--- config.mk ---
export PLATFORM = asap7
export DESIGN_NAME = int16_serial_subtractor
export DESIGN_NICKNAME = d
export VERILOG_FILES = /design/src/rtl/int16_serial_subtractor.sv
export SDC_FILE = /design/constraint.sdc
export NUM_CORES = 1
export LEC_CHECK = 0
export BUFFER_PORTS_ARGS = -buffer_cell BUFx2_ASAP7_75t_R
export CAP_MARGIN = 5
export CORE_ASPECT_RATIO = 1.1
export CORE_MARGIN = 1
export CORE_UTILIZATION = 48
export CORNER = TC
export CTS_CLUSTER_SIZE = 40
export DETAILED_ROUTE_END_ITERATION = 12
export PLACE_DENSITY = 0.81
export SYNTH_ARGS = -nofsm -noshare
export SYNTH_HDL_FRONTEND = slang
export SYNTH_SLANG_ARGS = --single-unit
export TNS_END_PERCENT = 10
--- constraint.sdc ---
# times in ps, capacitances in fF
create_clock -name clk -period 680 [get_ports clk]
set_clock_uncertainty 10 [all_clocks]
set_input_delay 68 -clock clk [delete_from_list [all_inputs] [get_ports clk]]
set_output_delay 68 -clock clk [all_outputs]
set_load 5 [all_outputs]
--- src/rtl/int16_serial_subtractor.sv ---
// Multi-cycle subtractor y = a - b, resolving BITS_PER_CYCLE bits per clock through
// full-adder cells fed with ~b and carry-in 1; valid/ready handshakes on both sides.
module int16_serial_subtractor #(
  parameter int WORD_WIDTH     = 16,
  parameter int BITS_PER_CYCLE = 1
) (
  input  logic                  clk,
  input  logic                  reset_n,
  input  logic                  in_valid,
  output logic                  in_ready,
  input  logic [WORD_WIDTH-1:0] a,
  input  logic [WORD_WIDTH-1:0] b,
  output logic                  out_valid,
  input  logic                  out_ready,
  output logic [WORD_WIDTH-1:0] y,
  output logic                  borrow,
  output logic                  ovf
);

  localparam int NUM_STEPS = WORD_WIDTH / BITS_PER_CYCLE;
  localparam int CNT_W     = (NUM_STEPS > 1) ? $clog2(NUM_STEPS) : 1;
  localparam logic [CNT_W-1:0] LAST_STEP = CNT_W'(NUM_STEPS - 1);

  generate
    if ((WORD_WIDTH < 2) || (BITS_PER_CYCLE < 1) || ((WORD_WIDTH % BITS_PER_CYCLE) != 0)) begin : g_bad_params
      $error("int16_serial_subtractor: WORD_WIDTH must be >= 2 and divisible by BITS_PER_CYCLE");
    end
  endgenerate

  typedef enum logic [1:0] {
    IDLE = 2'b00,
    RUN  = 2'b01,
    DONE = 2'b10
  } state_t;

  // Full-adder cell shared with the adder wrapper: returns {cout, sum}.
  function automatic logic [1:0] full_add(input logic x, input logic z, input logic c);
    return {(x & z) | (x & c) | (z & c), x ^ z ^ c};
  endfunction

  state_t                    state_r, state_next_s;
  logic                      in_ready_r, out_valid_r;
  logic [WORD_WIDTH-1:0]     a_sh_r, b_sh_r, res_sh_r, res_next_s;
  logic [BITS_PER_CYCLE-1:0] sum_s;
  logic                      carry_r, cout_s;
  logic [CNT_W-1:0]          count_r;
  logic                      a_msb_r, b_msb_r;
  logic                      accept_s, last_step_s;
  logic [WORD_WIDTH-1:0]     y_r;
  logic                      borrow_r, ovf_r;

  assign in_ready  = in_ready_r;
  assign out_valid = out_valid_r;
  assign y         = y_r;
  assign borrow    = borrow_r;
  assign ovf       = ovf_r;

  assign accept_s    = (state_r == IDLE) && in_valid;
  assign last_step_s = (count_r == LAST_STEP);
  // New sum bits enter at the MSB end; the dropped low bits are already consumed.
  assign res_next_s  = WORD_WIDTH'({sum_s, res_sh_r} >> BITS_PER_CYCLE);

  // Ripple the current slice of A, ~B and the running carry through the cells.
  always_comb begin : p_add
    logic       c_v;
    logic [1:0] fa_v;
    c_v   = carry_r;
    fa_v  = 2'b00;
    sum_s = '0;
    for (int i = 0; i < BITS_PER_CYCLE; i++) begin
      fa_v     = full_add(a_sh_r[i], b_sh_r[i], c_v);
      sum_s[i] = fa_v[0];
      c_v      = fa_v[1];
    end
    cout_s = c_v;
  end

  // Next-state decode for the handshake FSM.
  always_comb begin
    state_next_s = state_r;
    case (state_r)
      IDLE: begin
        if (in_valid) state_next_s = RUN;
        else          state_next_s = IDLE;
      end
      RUN: begin
        if (last_step_s) state_next_s = DONE;
        else             state_next_s = RUN;
      end
      DONE: begin
        if (out_ready) state_next_s = IDLE;
        else           state_next_s = DONE;
      end
      default: state_next_s = IDLE;
    endcase
  end

  // State register with handshake flags registered from the next state.
  always_ff @(posedge clk or negedge reset_n) begin
    if (!reset_n) begin
      state_r     <= IDLE;
      in_ready_r  <= 1'b1;
      out_valid_r <= 1'b0;
    end else begin
      state_r     <= state_next_s;
      in_ready_r  <= (state_next_s == IDLE);
      out_valid_r <= (state_next_s == DONE);
    end
  end

  // Operand capture and per-cycle shift/carry/count update.
  always_ff @(posedge clk or negedge reset_n) begin
    if (!reset_n) begin
      a_sh_r   <= '0;
      b_sh_r   <= '0;
      res_sh_r <= '0;
      carry_r  <= 1'b0;
      count_r  <= '0;
      a_msb_r  <= 1'b0;
      b_msb_r  <= 1'b0;
    end else if (accept_s) begin
      a_sh_r   <= a;
      b_sh_r   <= ~b;
      res_sh_r <= '0;
      carry_r  <= 1'b1;
      count_r  <= '0;
      a_msb_r  <= a[WORD_WIDTH-1];
      b_msb_r  <= b[WORD_WIDTH-1];
    end else if (state_r == RUN) begin
      a_sh_r   <= a_sh_r >> BITS_PER_CYCLE;
      b_sh_r   <= b_sh_r >> BITS_PER_CYCLE;
      res_sh_r <= res_next_s;
      carry_r  <= cout_s;
      count_r  <= count_r + CNT_W'(1);
    end else begin
      count_r  <= count_r;
    end
  end

  // Result commit on the final RUN edge; held until the next commit.
  always_ff @(posedge clk or negedge reset_n) begin
    if (!reset_n) begin
      y_r      <= '0;
      borrow_r <= 1'b0;
      ovf_r    <= 1'b0;
    end else if ((state_r == RUN) && last_step_s) begin
      y_r      <= res_next_s;
      borrow_r <= ~cout_s;
      ovf_r    <= (a_msb_r != b_msb_r) && (res_next_s[WORD_WIDTH-1] != a_msb_r);
    end else begin
      y_r      <= y_r;
    end
  end

endmodule

# Word level (Yosys, flattened, before mapping)
# Index checks and enable logic that the tools add are counted.
[totals]
register_bits = 77
inputBits = 36
out_inout_bits = 20
word_cells = 49
[op_classes]
addsub = 1
eq_ne = 6
muxes = 14
bitwise = 9
reduce_logical = 6
[op_table]
columns = ["cell", "n"]
rows = [
  ["16-bit two-way mux", 6],
  ["16-bit NOT", 1],
  ["4-bit two-way mux", 2],
  ["2-bit one-hot mux with 3 select lines", 1],
  ["4-bit by 1-bit adder with 4-bit output, second input constant", 1],
  ["2-bit equality test, second input constant", 2],
  ["4-bit equality test, second input constant", 1],
  ["2-bit logical NOT", 2],
  ["2-bit two-way mux", 2],
  ["1-bit bitwise AND", 3],
  ["1-bit logical AND", 3],
  ["1-bit two-way mux", 3],
  ["2-bit by 1-bit equality test with 1-bit output, second input constant", 1],
  ["1-bit inequality test", 2],
  ["1-bit bitwise OR", 2],
  ["2-bit nonzero test", 1],
  ["1-bit XOR", 2],
  ["1-bit NOT", 1],
]

# Logic depth before layout (Yosys ltp)
# Gate-level depths: netlist of run 1.
[logic_depth]
ltp_word = 5
depth_mapped = 6
ltp_nobuf = 5

# Worst setup path before layout of run 1
# No wires, ideal clock.
[synth_path]
path_kind = "flip-flop to flip-flop"
start = "register b_sh_r[0]"
end = "register ovf_r, in the netlist ovf"
setup_ps = 23.7
t_arrival_ps = 261.1
required_ps = 646.3
slack_ps = 385.2
path_stages_with_launch = 6
path_buffers = 0
synth_period_minus_slack_ps = 294.8
path_cell_list = "DFFASRHQNx1 -> INVx1 -> FAx1 -> OR3x1 -> OA211x2 -> AOI21x1"
[synth_between]
elab_chain_cells = 4
[synth_rtl]
columns = ["item", "line_no", "rtl"]
rows = [
  ["start, declared", "43", "logic [WORD_WIDTH-1:0] a_sh_r, b_sh_r, res_sh_r, res_next_s;"],
  ["start signal, assigned", "123", "b_sh_r <= ~b;"],
  ["start signal, assigned", "131", "b_sh_r <= b_sh_r >> BITS_PER_CYCLE;"],
  ["1-bit XOR (2 in series)", "38", "return {(x & z) | (x & c) | (z & c), x ^ z ^ c};"],
  ["1-bit inequality test", "149", "ovf_r <= (a_msb_r != b_msb_r) && (res_next_s[WORD_WIDTH-1] != a_msb_r);"],
  ["1-bit logical AND", "149", ""],
  ["end signal, assigned", "149", ""],
  ["end, declared", "50", "logic borrow_r, ovf_r;"],
]
# No other way between the ends.
# A chain may end at the register's enable or synchronous reset.

# Worst setup path in the final report of run 1
[layout_path]
start = "register state_r[0]"
end = "register in_ready_r, in the netlist in_ready"
[layout_between]
elab_chain_cells = 3
word_cells_on_any_way = 5
cone_classes = "2 x eq/ne; 1 x mux; 2 x reduce/logical"
[layout_rtl]
columns = ["item", "line_no", "rtl"]
rows = [
  ["start, declared", "41", "state_t state_r, state_next_s;"],
  ["start signal, assigned", "105", "state_r <= state_next_s;"],
  ["2-bit equality test (tied with other cells)", "81", "case (state_r)"],
  ["2-bit one-hot mux with 3 select lines *", "81", ""],
  ["2-bit logical NOT *", "106", "in_ready_r <= (state_next_s == IDLE);"],
  ["end signal, assigned", "106", ""],
  ["end, declared", "42", "logic in_ready_r, out_valid_r;"],
]
# Mark *: on every way between the ends. The rest lies on a longest branch, timed or not.

==> results.md, run 1 <==
* Status: complete, no violations
* Max cap viols at 0
* Power per cell area at 9690 nW/µm²
* Post-synthesis cell count at 294
* FF-to-FF Start: state_r[0]
* HP Class: primary input to flip-flop
* Count of final max-slew check failures at 0
* Post-synth top flop: DFFASRHQNx1
* DR WL/cell at 1.65 µm
* Most common cell in the netlist: DFFASRHQNx1
* Post-route antenna net violation count at 0
* Min-delay src: out_ready
* Area share of the largest cell type after synthesis at 56.4%
* Synth Warn # at 1
* Max FO, Critical Path at 36
* Leakage power at 34.6 nW
* Hold Slack at 12.6 ps
* Final setup vio count at 0
* Post-synth top area cell: DFFASRHQNx1
* Syn avg cell area at 0.171 µm²
* Largest net degree at the start of global routing at 76
* M4 wire len at 87 µm
* Comb pwr share at 41.8%
* Final global-route overflow total at 0
* Sw Ratio at 39.3%
* Crit share post-route at 64.5%
* Seq pwr share at 45.8%
* Diode count at 0
* Setup Fix Bufs, Post-CTS at 0
* Internal at 0.351 mW
* Share of post-route cells with drive strength above 1 at 25.2%
* FP Rows at 39
* Min Clock Period, post-route at 439 ps
* Top area cells in the synthesized netlist: DFFASRHQNx1, AOI22x1, AO22x1
* Crit path buf inv count at 2
* Fmax at 2280 MHz
* WL M3 at 407 µm
* Routed wire length at 824 µm
* Count of cell types in the netlist at 25
* Cells on worst reg2reg path at 4
* Vias in the first global route at 3009
* Core Region at 102 µm²
* Vias at 3161
* CTS tree: done
* Final HPWL DP at 585 µm
* Endpoint class of the critical path: flip-flop
* Max-slew headroom at 24.7%
* Cts bufs inserted at 9
* Hold depth at 3
* Worst Path Arrival at 475 ps
* Filler cells at 525
* Seq cells post-synth at 75
* Setup WS post-layout at 241 ps
* Placed cell count at 482
* Via density at 6.33
* Critical path class: flip-flop to flip-flop
* Asr flop ratio synth at 100%
* Worst-path clk slew at 34 ps
* First-pass GRT wire length at 1410 µm
* Hold Vio Cnt, Final at 0
* WP depth at 4
* Initial Utilization at 49.2%
* Ports at 56
* Clock share of power at 12.4%
* Die Area at 150 µm²
* Detailed router's first-iteration violation count at 103
* DRT Pass-1 Iters at 2
* Max IR drop VDD at 0.00294 V
* PortBufs at 55
* Latest clock arrival within the worst-skew pair at 63 ps
* Slowest-stage cell, CP: OAI21x1
* CP cell instances: INVx2 -> OAI21x1 -> BUFx6f -> AND2x2
* Post-Layout Cell Count at 499
* Unrepaired setup endpoints after global routing: false
* Setup TNS at 0 ps
* P&R area growth vs syn at 18.6%
* Worst setup startpoint: state_r[0]
* CTS max path bufs at 2
* CP top delay family: buffers and inverters
* M2 WL at 300 µm
* DRC at 0
* Clk sinks at 75
* Die Span X at 11.8 µm
* Crit start category: flip-flop
* All-Layer GR Usage at 7.23%
* Top cells by count, synth: DFFASRHQNx1, INVx1, AOI22x1
* Switch Pwr at 0.228 mW
* Worst-Margin Slew at 241 ps
* Final nets at 453
* Sequential area share after synthesis at 56.4%
* Clk root buf: BUFx2
* Slowest stage delay, CP at 119 ps
* Pre-CTS setup slack at 261 ps
* PostCTS Resize Cnt at 0
* Die Span Y at 12.7 µm
* Uppermost layer routed: M5
* GPL Wtd Cong at 0.534
* Synth Cell Area at 50.4 µm²
* Crit path required time at 716 ps
* H-tree levels at 3
[logic make-up (layout without fill, tap and decap cells)]
logic type | after synthesis | count (layout) | synth area share, %
AO/OA/AOI/OAI | 109 | 109 | 27.3
flip-flops | 75 | 75 | 56.4
AND/OR/NAND/NOR | 45 | 45 | 8.36
adder cells (fa/ha/maj) | 1 | 1 | 0.405
other | 1 | 75 | 0.0868
buffers and inverters | 63 | 116 | 7.44
[placed cells by master, fill, tap and decap left out]
cell         Yosys  routed
OA211x2          2       2
NOR2x1           1       1
AO21x1          13      13
OR4x1            1       1
BUFx8            0       1
INVx1           39      39
AND3x1          10      10
FAx1             1       1
OR2x2            1       1
NAND2x2          1       1
BUFx3            7       2
AND2x2           5       5
BUFx6f           3       1
DFFASRHQNx1     75      75
OA21x2          19      19
NOR3x2           1       1
OR3x1            5       5
BUFx2           12      69
INVx2            2       2
TIEHIx1          1      75
INVx3            0       1
OAI22x1         16      16
OAI21x1          4       4
AOI22x1         30      30
AO22x1          23      23
BUFx10           0       1
AOI21x1          2       2
NAND2x1         20      20
[cell type report]
class,instances,area (µm²),area share [%]
Sequential cell,75,28.4,47.6
Multi-Input combinational cell,155,18.2,30.4
Timing Repair Buffer,59,4.40,7.37
Tie cell,75,3.28,5.49
Tap cell,78,2.27,3.81
Inverter,41,1.82,3.05
Clock buffer,15,1.33,2.22
Clock inverter,1,0.0729,0.122
[through the flow]
stage | utilization (%) | area, µm² | power [mW]
2_1_floorplan | - | 53.6 | 0.476
5_1_grt | 58.4 | 59.8 | 0.602
3_5_place_dp | 57.0 | 58.3 | 0.513
6_report | 58.4 | 59.8 | 0.579
3_3_place_gp | 57.0 | 58.3 | 0.507
4_1_cts | 58.4 | 59.8 | 0.582
[layer usage]
layer / track usage (%) / up-vias
M2: 16.5 / 1756
M3: 13.7 / 189
M6: 0 / 0
M7: 0 / -
M4: 2.77 / 31
M1: - / 1185
M5: 2.88 / 0
[sequential cells by signal (all words and copies together), names as in the netlist]
name       count
in_ready       1
b_sh_r        16
a_sh_r        16
ovf            1
count_r        4
y             16
state_r        1
carry_r        1
out_valid      1
borrow         1
a_msb_r        1
res_sh_r      15
b_msb_r        1
[worst reg2reg max path, stage by stage, from the launching register on]
cell and delay (ps):
DFFASRHQNx1 107, INVx2 75, OAI21x1 124, BUFx6f 66
AND2x2 40
[power groups by stage]
stage	Sequential [mW]	Combinational [mW]	Clock, mW
floorplan	0.258	0.219	0
global placement	0.269	0.239	0
detailed placement	0.270	0.243	0
CTS	0.265	0.243	0.0731
global route	0.270	0.255	0.0774
finish	0.265	0.242	0.0721
[path summary, 6_finish.rpt]
check | end | slack, ps
worst min register to register | a_sh_r[8] | 44
min in group asynchronous | y[10] | 38
worst max-delay path | in_ready | 241
worst min-delay path | out_valid | 13
max in group asynchronous | in_ready | 512
worst max register to register | in_ready | 241
[timing repair]
action,CTS,global route
hold buffers,1,0
setup endpoints to repair,0,0
endpoints found under the hold margin,1,0
Note: power is estimated with default switching activity, not from simulation.
==> run 2: changes to the inputs <==
clock period = 440 ps   (was 680 ps; I/O delays follow)
==> run 2 against run 1 <==
  * Die area is the same
  * Total power grew 55%
  * Combinational power grew 62%
  * Core utilization grew 2.2 points
  * Global-route usage grew 0.41 points
  * Sequential power grew 51%
  * Critical path depth grew 1
  * Via count grew 4.8%
  * Final cell count grew 6.4%
==> results.md, run 2 (synthesized netlist as in run 1, its figures left out) <==
* Status: complete, no violations
* Multi-input gate area at 18.2 µm² (unchanged)
* Crit path required time at 479 ps (-238 ps)
* Worst-Margin Slew at 166 ps (-75.2 ps)
* Initial Utilization at 49.2% (unchanged)
* Routed wire length at 881 µm (+6.9%)
* Cts bufs inserted at 9 (unchanged)
* Filler cells at 541 (+3.0%)
* Post-Layout Cell Count at 531 (+6.4%)
* Latest clock arrival within the worst-skew pair at 67 ps (+3 ps)
* Placed cell count at 485 (+0.62%)
* Most frequent cells in the layout: BUFx2, DFFASRHQNx1, TIEHIx1
* DRT Pass-1 Iters at 4 (+2)
* Max cap viols at 0 (unchanged)
* Gr busiest metal: M2
* CP cell instances: INVx1 -> FAx1 -> OR3x1 -> OA211x2 -> AOI21x1
* Slowest-stage cell, CP: FAx1
* Hold Vio Cnt, Final at 0 (unchanged)
* Final setup vio count at 0 (unchanged)
* Vias in the first global route at 3191 (+6.0%)
* Clock share of power at 11.9% (-0.5 points)
* DR WL/cell at 1.66 µm (+0.47%)
* Clk sinks at 75 (unchanged)
* Unrepaired setup endpoints after global routing: false
* Switch Pwr at 0.370 mW (+62%)
* Pre-CTS setup slack at 123 ps (-138 ps)
* Largest net degree at the start of global routing at 42 (-45%)
* Post-route antenna net violation count at 0 (unchanged)
* Die Span X at 11.8 µm (unchanged)
* Diode count at 0 (unchanged)
* Die Span Y at 12.7 µm (unchanged)
* Fmax at 3100 MHz (+36%)
* Clk root buf: BUFx2
* Sw Ratio at 41.1% (+1.8 points)
* M2 Use GR at 17.0% (+0.42 points)
* Min Clock Period, post-route at 323 ps (-116 ps)
* Worst Path Arrival at 361 ps (-114 ps)
* Comb pwr share at 43.5% (+1.7 points)
* Endpoint class of the critical path: flip-flop
* Max FO, Critical Path at 4 (-89%)
* CTS max path bufs at 2 (unchanged)
* Core Region at 102 µm² (unchanged)
* Power per cell area at 14500 nW/µm² (+50%)
* DRC at 0 (unchanged)
* GPL Wtd Cong at 0.534 (+0.15%)
* Share of post-route cells with drive strength above 1 at 30.5% (+5.3 points)
* Global Route M3 Usage at 15.1% (+1.3 points)
* HP Class: primary input to flip-flop
* Setup Fix Bufs, Post-CTS at 0 (unchanged)
* Die Area at 150 µm² (unchanged)
* Leakage power at 36.8 nW (+6.4%)
* Via density at 6.24 (-1.5%)
* Worst-path clk slew at 41 ps (+7 ps)
* P&R area growth vs syn at 23.2%
* Final nets at 485 (+7.1%)
* Ports at 56 (unchanged)
* Final HPWL DP at 586 µm (+0.27%)
* Critical path class: flip-flop to flip-flop
* Max-slew headroom at 48.2% (+23 points)
* CTS tree: done
* PortBufs at 55 (unchanged)
* Max IR drop VDD at 0.00501 V (+71%)
* Setup WS post-layout at 117 ps (-124 ps)
* First-pass GRT wire length at 1490 µm (+5.6%)
* Slowest stage delay, CP at 107 ps (-12 ps)
* All-Layer GR Usage at 7.64% (+0.41 points)
* Seq pwr share at 44.6% (-1.2 points)
* Commonest non-fill, non-tap cell in the layout: BUFx2
* Crit start category: flip-flop
* Final global-route overflow total at 0 (unchanged)
* Detailed router's first-iteration violation count at 69 (-33%)
* H-tree levels at 3 (unchanged)
* Crit share post-route at 73.4% (+8.8 points)
* FP Rows at 39 (unchanged)
* Register area at 28.4 µm² (unchanged)
* Internal at 0.530 mW (+51%)
* M4 Track Usage GR at 3.33% (+0.56 points)
* Vias at 3314 (+4.8%)
* Count of final max-slew check failures at 0 (unchanged)
* Setup TNS at 0 ps (unchanged)
-- run 2: changes by cell type in the layout (fill, tap and decap cells not counted), moves of 2 or more --
| cell | delta |
|---|---|
| INVx6 | +2 |
| INVx4 | +3 |
| BUFx3 | +3 |
| BUFx2 | +25 |
-- run 2: cell type report --
type / count / area share [%]
flip-flops and latches: 75 / 45.8
inverters: 41 / 2.94
clock buffers: 9 / 1.06
clock inverters: 7 / 1.03
tie cells: 75 / 5.29
repair buffers: 91 / 10.9
multi-input cells: 155 / 29.3
well taps: 78 / 3.67
-- run 2: power groups by stage --
| stage | clock (mW) | sequential (mW) | combinational (mW) |
|---|---|---|---|
| after floorplan | 0 | 0.398 | 0.338 |
| after global placement | 0 | 0.408 | 0.381 |
| after detailed placement | 0 | 0.409 | 0.386 |
| after CTS | 0.108 | 0.402 | 0.392 |
| after global routing | 0.115 | 0.408 | 0.412 |
| final | 0.107 | 0.401 | 0.391 |
-- run 2: path summary, 6_finish.rpt --
path                            startpoint          to  cells after the start  slack, ps
worst max-delay path             b_sh_r[0]         ovf                      5        117
worst min-delay path                 b[11]  b_sh_r[11]                      4          7
worst max register to register   b_sh_r[0]         ovf                      5        117
worst min register to register   a_sh_r[8]   a_sh_r[8]                      1         44
max in group asynchronous          reset_n   a_sh_r[9]                      4        293
min in group asynchronous          reset_n       y[13]                      3         18
-- run 2: worst max-delay path, delay by kind of cell (launching register included) --
family | cells | cell delay, ps
buffers and inverters | 1 | 22
AOI/OAI and AO/OA | 2 | 50
adders and majority gates | 1 | 107
and+or+nand+nor | 1 | 43
DFF | 1 | 73
-- run 2: routing by layer --
layer / wire length, µm / vias up
M7: 0 / -
M6: 0 / 0
M5: 24 / 0
M4: 97 / 31
M3: 441 / 193
M2: 318 / 1841
M1: - / 1249
-- run 2: what timing repair did --
item	CTS	global route
gates resized for setup	0	0
hold endpoints to repair	60	1
hold buffers	29	1
-- run 2: through the flow --
step                total power, mW  hold slack, ps  util [%]  instance area [µm²]
floorplan                     0.736            7.33         -                 53.6
global placement              0.789            45.8      57.2                 58.6
detailed placement            0.795            46.0      57.2                 58.6
CTS                           0.902            2.46      60.5                 62.0
global route                  0.935           0.693      60.6                 62.0
finish                        0.899            6.54      60.6                 62.0
==> run 3: changes to the inputs <==
ABC_AREA = 1   (was unset)
clock period = 310 ps   (was 440 ps; I/O delays follow)
==> run 3 against run 2 <==
  * Sequential share of layout area decreased by 6.8 points
  * Setup slack got worse by 90 ps
  * Combinational power increased by 58%
  * Clock power increased by 75%
  * Total power increased by 44%
  * Non-clock buffer count increased by 45
  * Via count increased by 16%
  * Synthesized cell count increased by 32%
  * Largest power group is now combinational cells
==> results.md, run 3 <==
* Asr flop ratio synth at 100% (unchanged)
* HP Class: primary input to flip-flop
* Count of final max-slew check failures at 0 (unchanged)
* Switch Pwr at 0.570 mW (+54%)
* Hold Vio Cnt, Final at 0 (unchanged)
* Status: complete, no violations
* Clk root buf: BUFx4
* CP cell instances: NAND3x2 -> INVx3 -> NAND2x1 -> OAI21x1
* Crit start category: flip-flop
* Sw Ratio at 44.1% (+3.0 points)
* Core Region at 118 µm² (+15%)
* DRT Pass-1 Iters at 3 (-1)
* Diode count at 0 (unchanged)
* Cells on worst reg2reg path at 4 (-1)
* Synth Warn # at 1 (unchanged)
* P&R area growth vs syn at 26.8%
* All-Layer GR Usage at 7.99% (+0.35 points)
* Post-synth top area cell: DFFASRHQNx1
* PostCTS Resize Cnt at 0 (unchanged)
* Max FO, Critical Path at 17 (+13)
* Vias in the first global route at 3937 (+23%)
* DR WL/cell at 1.47 µm (-11%)
* Final global-route overflow total at 0 (unchanged)
* Ports at 56 (unchanged)
* GPL Wtd Cong at 0.522 (-2.3%)
* Synth Cell Area at 57.5 µm² (+14%)
* Final core occ at 62.0% (+1.4 points)
* Seq pwr share at 38.0% (-6.6 points)
* Min-delay src: in_valid
* Register-to-register setup slack at 27 ps (-90 ps)
* Cts-stage hold buffer count at 70 (+140%)
* Worst R2R End: a_sh_r[15]
* First-pass GRT wire length at 1750 µm (+17%)
* Worst Path Arrival at 329 ps (-32 ps)
* Pre-CTS setup slack at 32.1 ps (-91.1 ps)
* Slowest stage delay, CP at 101 ps (-7 ps)
* Final HPWL DP at 696 µm (+19%)
* Max IR drop VDD at 0.00756 V (+51%)
* Routed wire length at 995 µm (+13%)
* Initial Utilization at 48.9% (-0.31 points)
* Setup Fix Bufs, Post-CTS at 0 (unchanged)
* Crit share post-route at 91.3% (+18 points)
* Hold Slack at 4.43 ps (-2.11 ps)
* Post-synth top flop: DFFASRHQNx1
* Critical path class: flip-flop to flip-flop
* Top area cells in the synthesized netlist: DFFASRHQNx1, OAI21x1, NAND2x1
* CTS tree: done
* Setup TNS at 0 ps (unchanged)
* Clock share of power at 14.4% (+2.5 points)
* Power per cell area at 17700 nW/µm² (+22%)
* PortBufs at 55 (unchanged)
* WHS Endpoint: count_r[2]
* Final nets at 625 (+29%)
* Endpoint class of the critical path: flip-flop
* Worst setup startpoint: state_r[0]
* Vias at 3844 (+16%)
* Die Span X at 12.4 µm (+5.7%)
* Die Area at 168 µm² (+12%)
* Clk sinks at 75 (unchanged)
* Post-synthesis cell count at 388 (+32%)
* Share of post-route cells with drive strength above 1 at 33.2% (+2.8 points)
* Commonest non-fill, non-tap cell in the layout: BUFx2
* Seq cells post-synth at 75 (unchanged)
* Worst-Margin Slew at 123 ps (-43.2 ps)
* Most common cell in the netlist: INVx1
* Most frequent cells in the layout: BUFx2, INVx1, DFFASRHQNx1, TIEHIx1, OAI21x1
* Latest clock arrival within the worst-skew pair at 65 ps (-2 ps)
* Internal at 0.724 mW (+37%)
* Max cap viols at 0 (unchanged)
* FP Rows at 42 (+7.7%)
* FF-to-FF Start: state_r[0]
* Hold depth at 4 (unchanged)
* DRC at 0 (unchanged)
* Sequential area share after synthesis at 49.4% (-7.0 points)
* Setup WS post-layout at 26.9 ps (-90.3 ps)
* Final setup vio count at 0 (unchanged)
* CTS max path bufs at 2 (unchanged)
* Min Clock Period, post-route at 283 ps (-39.7 ps)
* Slowest-stage cell, CP: DFFASRHQNx1
* Post-route antenna net violation count at 0 (unchanged)
* Top cells by count, synth: INVx1, DFFASRHQNx1, OAI21x1
* Syn avg cell area at 0.148 µm² (-14%)
* Die Span Y at 13.5 µm (+5.8%)
* Comb pwr share at 47.6% (+4.1 points)
* Crit path required time at 356 ps (-122 ps)
* Via density at 5.68 (-9.0%)
* Max-slew headroom at 61.6% (+13 points)
* Detailed router's first-iteration violation count at 80 (+16%)
* Largest net degree at the start of global routing at 39 (-7.1%)
* Leakage power at 48.7 nW (+32%)
* Worst-path clk slew at 27 ps (-14 ps)
* Count of cell types in the netlist at 28 (+12%)
* Cts bufs inserted at 9 (unchanged)
* Area share of the largest cell type after synthesis at 49.4% (-7.0 points)
* Fmax at 3530 MHz (+14%)
* H-tree levels at 3 (unchanged)
* Unrepaired setup endpoints after global routing: false
==> run 3: cell count changes after synthesis, moves of 11 or more <==
cell	before	now
AOI22x1	30	0
NAND2x1	20	44
INVx1	39	77
AND2x2	5	16
AO22x1	23	3
AOI21x1	2	20
NOR2x1	1	21
OA21x2	19	0
OAI21x1	4	72
OAI22x1	16	3
==> run 3: power groups by stage <==
stage	clock network (mW)	registers, mW	logic, mW
2_1_floorplan	0	0.486	0.544
3_3_place_gp	0	0.497	0.593
3_5_place_dp	0	0.500	0.604
4_1_cts	0.188	0.492	0.619
5_1_grt	0.198	0.499	0.651
6_report	0.187	0.491	0.616
==> run 3: metal layers <==
layer / track usage [%] / vias up / routed length [µm]
M1: - / 1517 / -
M2: 17.1 / 2113 / 348
M5: 2.62 / 0 / 39
M7: 0 / - / 0
M6: 0 / 0 / 0
M3: 16.7 / 176 / 506
M4: 2.73 / 38 / 101
==> run 3: logic make-up after synthesis <==
family                     count (synthesis)  share of synthesized area, %
xor gates and xnor gates                   1                         0.279
DFF                                       75                          49.4
buffers and inverters                    101                          10.5
AOI/OAI and AO/OA                        111                          23.1
and+or+nand+nor                           98                          16.3
adders and majority gates                  1                         0.355
other                                      1                        0.0761
==> run 3: through the flow <==
stage | instance area [µm²] | power, mW | std cells
floorplan | 60.7 | 1.03 | 462
global placement | 66.1 | 1.09 | 591
detailed placement | 66.1 | 1.10 | 591
CTS | 72.9 | 1.30 | 677
global route | 72.9 | 1.35 | 677
finish | 72.9 | 1.29 | 677
==> run 3: how the worst max path moves through the flow <==
stage	slack (ps)	to	cells after the start
detailed placement	32	a_sh_r[15]	4
CTS	25	a_sh_r[15]	4
global placement	40	a_sh_r[15]	4
global route	16	a_sh_r[15]	4
floorplan	55	ovf	6
finish	27	a_sh_r[15]	4
==> run 3: final cells by class <==
| type | count | area [µm²] |
|---|---|---|
| clock buffers | 10 | 1.09 |
| clock inverters | 6 | 0.598 |
| fillers | 586 | 44.7 |
| inverters | 80 | 3.63 |
| multi-input cells | 211 | 23.0 |
| flip-flops and latches | 75 | 28.4 |
| well taps | 84 | 2.45 |
| tie cells | 75 | 3.28 |
| repair buffers | 136 | 10.4 |
==> run 3: worst max-delay path, delay by kind of cell (launching register included) <==
kind | cells | cell delay (ps)
buffers and inverters | 1 | 47
AO/OA/AOI/OAI | 1 | 16
flip-flops | 1 | 101
AND/OR/NAND/NOR | 2 | 99
